<file path="src/rtl/mips_muldiv_pkg.sv">
// mips_muldiv_pkg: shared state encoding, default multiplier latency and operand magnitude helper
package mips_muldiv_pkg;
  typedef enum logic [1:0] {IDLE, LOAD, RUN, CAPTURE} state_t;
  localparam int DEF_MUL_LATENCY = 33;
  function automatic logic [31:0] abs32(input logic [31:0] v);
    return v[31] ? -v : v;
  endfunction
endpackage

</file>
<file path="src/rtl/hilo_regs.sv">
// hilo_regs: architectural HI/LO register pair with per-register write enables
// Ports: Clock, Reset_n (async, active-low); we_hi/we_lo write strobes; d_hi/d_lo write data; hi/lo register view.
// Build option HILO_FWD_EN: hi/lo forward d_hi/d_lo combinationally in the cycle they are written.
module hilo_regs (
  input  logic        Clock,
  input  logic        Reset_n,
  input  logic        we_hi,
  input  logic        we_lo,
  input  logic [31:0] d_hi,
  input  logic [31:0] d_lo,
  output logic [31:0] hi,
  output logic [31:0] lo
);
  logic [31:0] hi_q, lo_q;
  always_ff @(posedge Clock or negedge Reset_n)
    if (!Reset_n) begin
      hi_q <= '0;
      lo_q <= '0;
    end else begin
      if (we_hi) hi_q <= d_hi;
      if (we_lo) lo_q <= d_lo;
    end
`ifdef HILO_FWD_EN
  assign hi = we_hi ? d_hi : hi_q;
  assign lo = we_lo ? d_lo : lo_q;
`else
  assign hi = hi_q;
  assign lo = lo_q;
`endif
endmodule

</file>
<file path="src/rtl/hilo_mult_ctrl.sv">
// hilo_mult_ctrl: sequences MULT/MULTU through an external shift-add multiplier into HI/LO, plus MTHI/MTLO
// Ports: Clock, Reset_n (async, active-low); start/is_signed/rs_val/rt_val multiply request;
//   mthi/mtlo/wdata register moves; mul_result from multiplier; mul_load/mul_a/mul_b to multiplier;
//   hi/lo architectural registers; busy stall request; done one-cycle completion pulse.
// Build option HILO_FWD_EN (in hilo_regs): same-cycle forwarding of HI/LO writes.
module hilo_mult_ctrl
  import mips_muldiv_pkg::*;
#(
  parameter int MUL_LATENCY = DEF_MUL_LATENCY,
  parameter int CNT_W       = 6
) (
  input  logic        Clock,
  input  logic        Reset_n,
  input  logic        start,
  input  logic        is_signed,
  input  logic [31:0] rs_val,
  input  logic [31:0] rt_val,
  input  logic        mthi,
  input  logic        mtlo,
  input  logic [31:0] wdata,
  input  logic [63:0] mul_result,
  output logic        mul_load,
  output logic [31:0] mul_a,
  output logic [31:0] mul_b,
  output logic [31:0] hi,
  output logic [31:0] lo,
  output logic        busy,
  output logic        done
);
  state_t state, nxt;
  logic [CNT_W-1:0] count;
  logic neg, cap, mt_ok;
  logic [63:0] prod;
  always_ff @(posedge Clock or negedge Reset_n)
    if (!Reset_n) state <= IDLE;
    else state <= nxt;
  always_comb begin
    nxt = state;
    nxt = state == IDLE ? (start ? LOAD : IDLE) :
          state == LOAD ? RUN :
          state == RUN  ? (count == CNT_W'(MUL_LATENCY - 1) ? CAPTURE : RUN) :
          IDLE;
  end
  assign busy     = state != IDLE;
  assign mul_load = state != RUN;
  assign cap      = state == CAPTURE;
  // start wins over a register move issued in the same idle cycle
  assign mt_ok    = state == IDLE && !start;
  // multiplier works on magnitudes; the sign is restored on capture
  assign prod     = neg ? -mul_result : mul_result;
  always_ff @(posedge Clock or negedge Reset_n)
    if (!Reset_n) begin
      mul_a <= '0;
      mul_b <= '0;
      neg   <= 1'b0;
      count <= '0;
      done  <= 1'b0;
    end else begin
      done  <= cap;
      count <= state == RUN ? count + 1'b1 : '0;
      if (state == IDLE && start) begin
        mul_a <= is_signed ? abs32(rs_val) : rs_val;
        mul_b <= is_signed ? abs32(rt_val) : rt_val;
        neg   <= is_signed & (rs_val[31] ^ rt_val[31]);
      end
    end
  hilo_regs u_regs (
    .Clock  (Clock),
    .Reset_n(Reset_n),
    .we_hi  (cap | (mt_ok & mthi)),
    .we_lo  (cap | (mt_ok & mtlo)),
    .d_hi   (cap ? prod[63:32] : wdata),
    .d_lo   (cap ? prod[31:0] : wdata),
    .hi     (hi),
    .lo     (lo)
  );
endmodule

</file>
<file path="config.mk">
export PLATFORM = ihp-sg13g2
export DESIGN_NAME = hilo_mult_ctrl
export DESIGN_NICKNAME = d
export VERILOG_FILES = /design/src/rtl/mips_muldiv_pkg.sv /design/src/rtl/hilo_regs.sv /design/src/rtl/hilo_mult_ctrl.sv
export SDC_FILE = /design/constraint.sdc
export NUM_CORES = 1
export LEC_CHECK = 0
export BUFFER_PORTS_ARGS = -buffer_cell sg13g2_buf_2
export CAP_MARGIN = 20
export CORE_MARGIN = 18
export CORE_UTILIZATION = 50
export CTS_CLUSTER_DIAMETER = 30
export CTS_CLUSTER_SIZE = 4
export DETAILED_ROUTE_END_ITERATION = 10
export PLACE_DENSITY = 0.81
export SYNTH_ARGS = -nofsm -noshare
export SYNTH_HDL_FRONTEND = slang
export SYNTH_SLANG_ARGS = --single-unit
</file>
<file path="constraint.sdc">
create_clock -name Clock -period 1.4 [get_ports Clock]
set_input_delay 0.07 -clock Clock [delete_from_list [all_inputs] [get_ports Clock]]
set_output_delay 0.07 -clock Clock [all_outputs]
set_load 0.03 [all_outputs]
</file>
# == Word level (Yosys, flattened, before mapping) ==
# Index checks and enable logic that the tools add are counted.
# word_totals
latch_bits,0
ram_bits,0
n_memories,0
regBits,138
mem_bits_ro,0
output_inout_bits,131
# op_classes
eq_ne,5
div,0
shift,0
bitwise,6
magnitude_cmp,0
addsub,4
mux,13
n_reduce_logical,5
n_mul,0
# ops
op,count
32-bit 2-to-1 mux,6
64-bit 2-to-1 mux,1
32-bit negation,2
64-bit negation,1
"6-bit by 1-bit adder with 6-bit output, second input constant",1
"6-bit equality test, second input constant",1
2-bit 2-to-1 mux,3
6-bit 2-to-1 mux,1
"2-bit equality test, second input constant",2
1-bit bitwise AND,3
"2-bit by 1-bit equality test with 1-bit output, second input constant",1
1-bit logical AND,2
2-bit zero test,1
1-bit 2-to-1 mux,2
"2-bit inequality test, second input constant",1
1-bit bitwise OR,2
2-bit nonzero test,1
1-bit zero test,1
1-bit bitwise XOR,1

# == Depth between registers and ports, before layout ==
# Gate-level depths: netlist (run 1).
# logic_depth
word_depth,5
mapped_depth,9
ltp_nobuf,7

# == By module ==
# Synthesis (run 1) repeated with hierarchy kept, for this count alone.
# unflattened
hier_cells,1209
hier_area_um2,18314.4
# modules_own_cells
module,cells_per_inst,area_per_inst_um2,instances
hilo_mult_ctrl,1073,13647.8,1
hilo_regs,136,4666.6,1

# == Worst setup path before layout (run 1) ==
# Ideal clock, no wire load.
# synth_path
path_kind,flip-flop to flip-flop
startpoint,register state[0]
endpoint,register u_regs.hi_q[22] (netlist: u_regs.hi[22])
n_path_buf,1
period_less_slack_ps,1356
setup_slack_ps,44
t_arrival_ps,1218
required_time_ps,1261
path_stages_with_launch,9
path_cell_list,dfrbpq_1 -> nor2_1 -> inv_1 -> nor2_1 -> nand2_1 -> buf_1 -> mux2_1 -> nor2_1 -> nor4_1
# synth_between
elab_chain_len,4
elab_cells_between_ends,6
cone_classes,1 x eq/ne; 1 x mux; 2 x bitwise; 2 x reduce/logical
# synth_lines
element,line_no,source
"start, declared",hilo_mult_ctrl.sv:30,"state_t state, nxt;"
"start signal, assigned",hilo_mult_ctrl.sv:36,else state <= nxt;
2-bit zero test,hilo_mult_ctrl.sv:48,assign mt_ok = state == IDLE && !start;
1-bit logical AND,hilo_mult_ctrl.sv:48,
1-bit bitwise AND,hilo_mult_ctrl.sv:70,".we_hi (cap | (mt_ok & mthi)),"
1-bit bitwise OR,hilo_mult_ctrl.sv:70,
"end signal, assigned",hilo_regs.sv:20,if (we_hi) hi_q <= d_hi;
"end, declared",hilo_regs.sv:14,"logic [31:0] hi_q, lo_q;"
# Several ways; a longest one is shown, not always the timed one.
# A chain may end at the register's enable or synchronous reset.

# == Worst setup path in the final report (run 1) ==
# layout_path
startpoint,input port rs_val[0]
endpoint,register mul_a[13]
# layout_between
elab_chain_len,3
# layout_lines
element,line_no,source
"start, declared",hilo_mult_ctrl.sv:16,"input logic [31:0] rs_val,"
32-bit negation,mips_muldiv_pkg.sv:6,return v[31] ? -v : v;
32-bit 2-to-1 mux,mips_muldiv_pkg.sv:6,
32-bit 2-to-1 mux,hilo_mult_ctrl.sv:62,mul_a <= is_signed ? abs32(rs_val) : rs_val;
"end signal, assigned",hilo_mult_ctrl.sv:62,
"end, declared",hilo_mult_ctrl.sv:23,"output logic [31:0] mul_a,"
# Every way passes these cells.

==> flow_summary.ini, run 1 <==
[status]
status = complete, but fails checks
violations = fanout limit, setup timing

[clock_network]
cts_made_buffers = 49
clk_latency_ns = 0.37
clkSinkCount = 138
clockBufferDepth = 3
root_buffer = buf_8
h-tree-depth = 5
cts_tree = done
clkTransAtPathRegs_ns = 0.02

[detailed_routing]
vias = 11000
dr_wl_metal3_mm = 23.4
drc = 0
first_pass_iters = 4
avgViaCountPerCell = 6.69
wirelength_mm = 55.3
drt-metal2-wl_mm = 26.2
wl_metal4_mm = 5.54
antenna_left = 0
drtIter0Drc = 977
routedWlPerCell_um = 33.8

[yosys]
dominantRegCellSynth = dfrbpq_1
yosysTopAreaCell = dfrbpq_1
yosysSeqAreaShare_pct = 41.8
synth_seq_cells = 138
yosysWarnings = 1
syn_avg_cell_area_um2 = 15.5
syn_area_mm2 = 0.0162
ys_types = 34
synth_nets = 1208
synth_top_area_share_pct = 41.8
yosys-top-cells-area = dfrbpq_1 42%, mux2_1 9.2%, o21ai_1 6.8%
syn_inst = 1042

[floorplanning]
die_area_mm2 = 0.0466
tap_cells = 0
pin_count = 297
start_util_pct = 50.7
die_height_um = 216
die_w_um = 216
num_rows = 47
core_area_mm2 = 0.0319

[grt]
grt_max_degree = 17
grt_pass1_wl_mm = 78.5
grt_pass1_vias = 10400
grt_usage_pct = 14.9
antenna_found_initial = 0
overflow = 0

[timing]
clock.fmax_mhz = 698
drv_fanout = 1
slew_violations = 0
relSlewSlack_pct = 88.1
period_share_pct = 102
setup_viol = 3
holdWs_ns = 0.0105
fin_crit_ns = 1.43
fin_worst_skew_ns = 0.00610
finalHoldViolations = 0
worst_pin_slew_ns = 0.299
setup_ws_ns = -0.0318

[setup_path]
path_class = input port to flip-flop
critPathMaxFanout = 5
arrival_ns = 1.67
setup.worst_path.end_class = flip-flop
critPathRequiredTime_ns = 1.63
critPathLaunchType = input port

[flow_run]
maxCapViolCount = 0

[placed_design]
post-place-ws_ns = -0.212
dp_hpwl_mm = 35.4
routabilityCongestion = 0.597
io_buffers = 296

[finish]
nFillCells = 1253
final_layout_size_suffix_gt1_share_pct = 25.3
area_delta_synth_final_pct = 45.4
diodes = 0
regArea_mm2 = 0.00676
multi_input_area_mm2 = 0.00872
fin_nets = 1795

[power_and_ir_drop]
p_leak_nw = 761
peakVddDrop_v = 0.0159
p_per_area_mw_per_mm2 = 918

[hold_path]
hold_class = input port to flip-flop
==> cells in the final DEF (no fill, tap or decap), types with 54 or more instances in the layout <==
cell             n
a21oi_1         54
buf_1          158
buf_2          316
dfrbpq_1       136
dlygate4sd3_1  125
mux2_1          82
nand2_1        113
nor2_1          98
o21ai_1        121
==> where the power goes <==
part	internal, W	switching [W]
Combinational	0.00307	0.00484
Clock	0.00341	0.00151
Sequential	0.00790	0.000827
Total	0.0144	0.00719
==> stage by stage <==
step / total power, W / area [um^2] / utilization [%] / setup TNS, ns / cells
2_1_floorplan: 0.0130 / 16200 / - / 0 / 1042
4_1_cts: 0.0211 / 23400 / 73.3 / 0 / 1637
3_3_place_gp: 0.0157 / 19700 / 61.8 / -3.05 / 1449
6_report: 0.0216 / 23500 / 73.7 / -0.0608 / 1637
3_5_place_dp: 0.0159 / 19700 / 61.8 / -4.17 / 1449
5_1_grt: 0.0224 / 23500 / 73.7 / -0.206 / 1637
==> area by class of cell <==
cell class,count,share of cell area [%]
Clock inverter,10,0.232
Timing Repair Buffer,616,27.0
Clock buffer,49,6.40
Inverter,22,0.525
Multi-Input combinational cell,802,37.1
Sequential cell,138,28.8
==> registers in the layout, indices dropped and copies added (netlist names) <==
name       flops
mul_a         32
mul_b         32
u_regs.hi     32
u_regs.lo     32
count          6
state          2
done           1
neg            1
==> kinds of logic after synthesis <==
| logic type | Yosys count | synth area share (%) |
|---|---|---|
| flip-flops | 138 | 41.8 |
| AO/OA/AOI/OAI | 184 | 10.5 |
| XOR/XNOR | 101 | 9.07 |
| AND/OR/NAND/NOR | 434 | 24.3 |
| multiplexers | 83 | 9.32 |
| buffers and inverters | 102 | 5.05 |
==> critical path, cell delays in order <==
cell and delay [ns]:
dlygate4sd3_1 0.38, buf_2 0.12, nor4_2 0.21, buf_1 0.14
nand3_1 0.20, nor3_1 0.24, nor2_1 0.11, xnor2_1 0.11
o21ai_1 0.09
==> Yosys cell counts (4+ instances only) <==
master and count:
dfrbpq_1 138, o21ai_1 121, nand2_1 115, nor2_1 102, mux2_1 82, buf_1 66
a21oi_1 54, nor3_1 52, xnor2_1 52, xor2_1 49, and3_1 30, nor4_1 29
inv_1 22, or2_1 20, nand3_1 19, nand4_1 15, and2_1 9, and4_1 8
or4_1 8, a22oi_1 7, buf_4 6, nand2b_1 5, nand3b_1 5, buf_2 4
buf_8 4, nor4_2 4, or3_1 4
==> repair_timing <==
action                                 in CTS  in global routing
endpoints found under the hold margin     118                  0
cloned                                      0                  0
gates resized for setup                     2                 35
hold buffers                              129                  0
pin swaps                                   0                 21
setup endpoints to repair                   8                 78
setup buffers                               0                  4
==> final timing paths <==
kind | startpoint | end | slack, ns | cells past startpoint
max | rs_val[0] | mul_a[13] | -0.03 | 9
min | rs_val[11] | mul_a[11] | 0.01 | 3
max reg2reg | state[0] | u_regs.lo[19] | 0.09 | 10
min reg2reg | mul_b[17] | mul_b[17] | 0.28 | 2
max in group asynchronous | Reset_n | mul_a[29] | 0.88 | 3
min in group asynchronous | Reset_n | u_regs.hi[21] | 0.13 | 2
==> routing by layer <==
layer / global-route usage (%) / up-vias / part of all wire [%]
Metal4: 1.79 / 29 / 10
Metal1: - / 4904 / -
Metal3: 22.1 / 810 / 42
Metal5: 0.0455 / - / 0.22
Metal2: 37.3 / 5214 / 47
Power figures use the tool's default switching activity.
==> run 2: changes to the inputs <==
==> constraint.sdc (replaced) <==
create_clock -name Clock -period 1.6 [get_ports Clock]
set_input_delay 0.08 -clock Clock [delete_from_list [all_inputs] [get_ports Clock]]
set_output_delay 0.08 -clock Clock [all_outputs]
set_load 0.03 [all_outputs]
==> run 2 against run 1 <==
  * The run ends with fanout limit unresolved
  * Largest cell class unchanged
  * Die area did not move
  * Total power down 13%
  * Sequential share of layout area grew 0.25 points
  * Non-clock buffer count decreased by 35
  * Global-route usage decreased by 0.22 points
  * Critical path type unchanged
  * Count of clock-buffer cells in the layout unchanged
  * Combinational power decreased by 14%
==> flow_summary.ini, run 2 (synthesis results as in run 1) <==
[power_and_ir_drop]
clkPwrFrac_pct = 23.1
p_per_area_mw_per_mm2 = 804
pwr-share-comb_pct = 36.3
seqPwrFrac_pct = 40.7
intPower_w = 0.0125
peakVddDrop_v = 0.0138
p_leak_nw = 769
switchingPower_w = 0.00621
switching_share_pct = 33.1
power_w = 0.0187

[floorplanning]
die_area_mm2 = 0.0466
core_area_mm2 = 0.0319
die_height_um = 216
die_w_um = 216
start_util_pct = 50.7
pin_count = 297
num_rows = 47
tap_cells = 0

[detailed_routing]
wl_metal4_mm = 4.14
dr_wl_metal3_mm = 22.8
first_pass_iters = 5
drtIter0Drc = 873
avgViaCountPerCell = 6.56
vias = 10500
drc = 0
antenna_left = 0
drt-metal2-wl_mm = 26.2
wirelength_mm = 53.1
routedWlPerCell_um = 33.1

[timing]
drv_fanout = 1
fin_worst_skew_ns = 0.0115
setup_viol = 0
finalHoldViolations = 0
worst_pin_slew_ns = 0.326
relSlewSlack_pct = 87.0
fin_crit_ns = 1.58
setup_ws_ns = 0.0188
clock.fmax_mhz = 632
fin_setup_tns_ns = 0
period_share_pct = 98.8
slew_violations = 0
rsz0062_at_grt = yes

[finish]
diodes = 0
final_area_mm2 = 0.0233
mostFrequentLayoutCell = buf_2
fin_cells = 1602
area_delta_synth_final_pct = 44.0
multi_input_area_mm2 = 0.00871
regArea_mm2 = 0.00676
fin_nets = 1760
layout_common_cells = 308 x buf_2, 145 x dlygate4sd3_1, 138 x dfrbpq_1, 121 x o21ai_1, 121 x buf_1
nFillCells = 1281
final_layout_size_suffix_gt1_share_pct = 24.3

[placed_design]
dpl.cell_count = 1392
io_buffers = 296
dp_hpwl_mm = 34.7
post_dp_cell_area_mm2 = 0.0192
routabilityCongestion = 0.600
post-place-ws_ns = 0.00831

[clock_network]
root_buffer = buf_8
clkTransAtPathRegs_ns = 0.02
cts_made_buffers = 49
clkSinkCount = 138
clk_latency_ns = 0.37
clockBufferDepth = 3
h-tree-depth = 5
cts_tree = done

[grt]
grt_pass1_wl_mm = 77.7
grt_usage_pct = 14.7
grt_pass1_vias = 10300
overflow = 0
antenna_found_initial = 0
grt_max_degree = 17

[status]
status = complete, but fails checks
violations = fanout limit

[flow_run]
maxCapViolCount = 0

[setup_path]
critPathRequiredTime_ns = 1.85
path_class = input port to flip-flop
r2r_setup_slack_ns = 0.13
critPathMaxFanout = 5
critPathLaunchType = input port
setup.worst_path.end_class = flip-flop
arrival_ns = 1.83

[hold_path]
hold_class = input port to flip-flop
## run 2: changes by cell type in the layout (fill, tap and decap cells not counted), sizes merged
cell / change
dlygate4sd3: +20
buf: -52
dlygate4sd2: -3
## run 2: through the flow
step	util (%)	hold WS [ns]
5_1_grt	73.0	0.00274
2_1_floorplan	-	0.177
6_report	73.0	0.0171
3_5_place_dp	60.1	0.275
4_1_cts	72.5	0.00217
3_3_place_gp	60.1	0.271
## run 2: final timing paths
kind	start	endpoint	cells past startpoint
setup reg to reg	state[1]	mul_a[31]	8
hold / removal	wdata[5]	u_regs.lo[5]	4
setup / recovery	rs_val[18]	mul_a[31]	8
max in group asynchronous	Reset_n	mul_a[10]	4
hold reg to reg	mul_a[10]	mul_a[10]	2
min in group asynchronous	Reset_n	mul_b[10]	2
## run 2: critical path, cell delays in order
cell and delay [ns]:
dlygate4sd3_1 0.36, buf_2 0.11, or4_1 0.29, nor4_2 0.13, and4_2 0.24, nand3b_1 0.13
a22oi_1 0.10, dlygate4sd3_1 0.39
## run 2: power by group through the flow
stage	clock [W]	sequential, W	combinational (W)
finish	0.00432	0.00762	0.00679
global route	0.00449	0.00771	0.00724
CTS	0.00430	0.00755	0.00652
detailed placement	0	0.00756	0.00624
global placement	0	0.00754	0.00614
floorplan	0	0.00880	0.00260
## run 2: final cells by class
type | instances | area share [%]
Multi-Input combinational cell | 802 | 37.4
Clock buffer | 49 | 6.46
Inverter | 22 | 0.514
Timing Repair Buffer | 581 | 26.4
Sequential cell | 138 | 29.0
Clock inverter | 10 | 0.234
## run 2: metal layers
layer	share of wire (%)	global-route usage, %	vias to the layer above
Metal5	0	0	-
Metal4	7.8	1.34	2
Metal3	43	21.9	680
Metal2	49	37.1	4995
Metal1	-	-	4827
## run 2: timing repair
action | 4_1_cts | 5_1_grt
endpoints found under the hold margin | 125 | 0
resized for setup | 0 | 20
endpoints found under the setup margin | 0 | 36
hold buffers | 146 | 0
setup buffers | 0 | 5
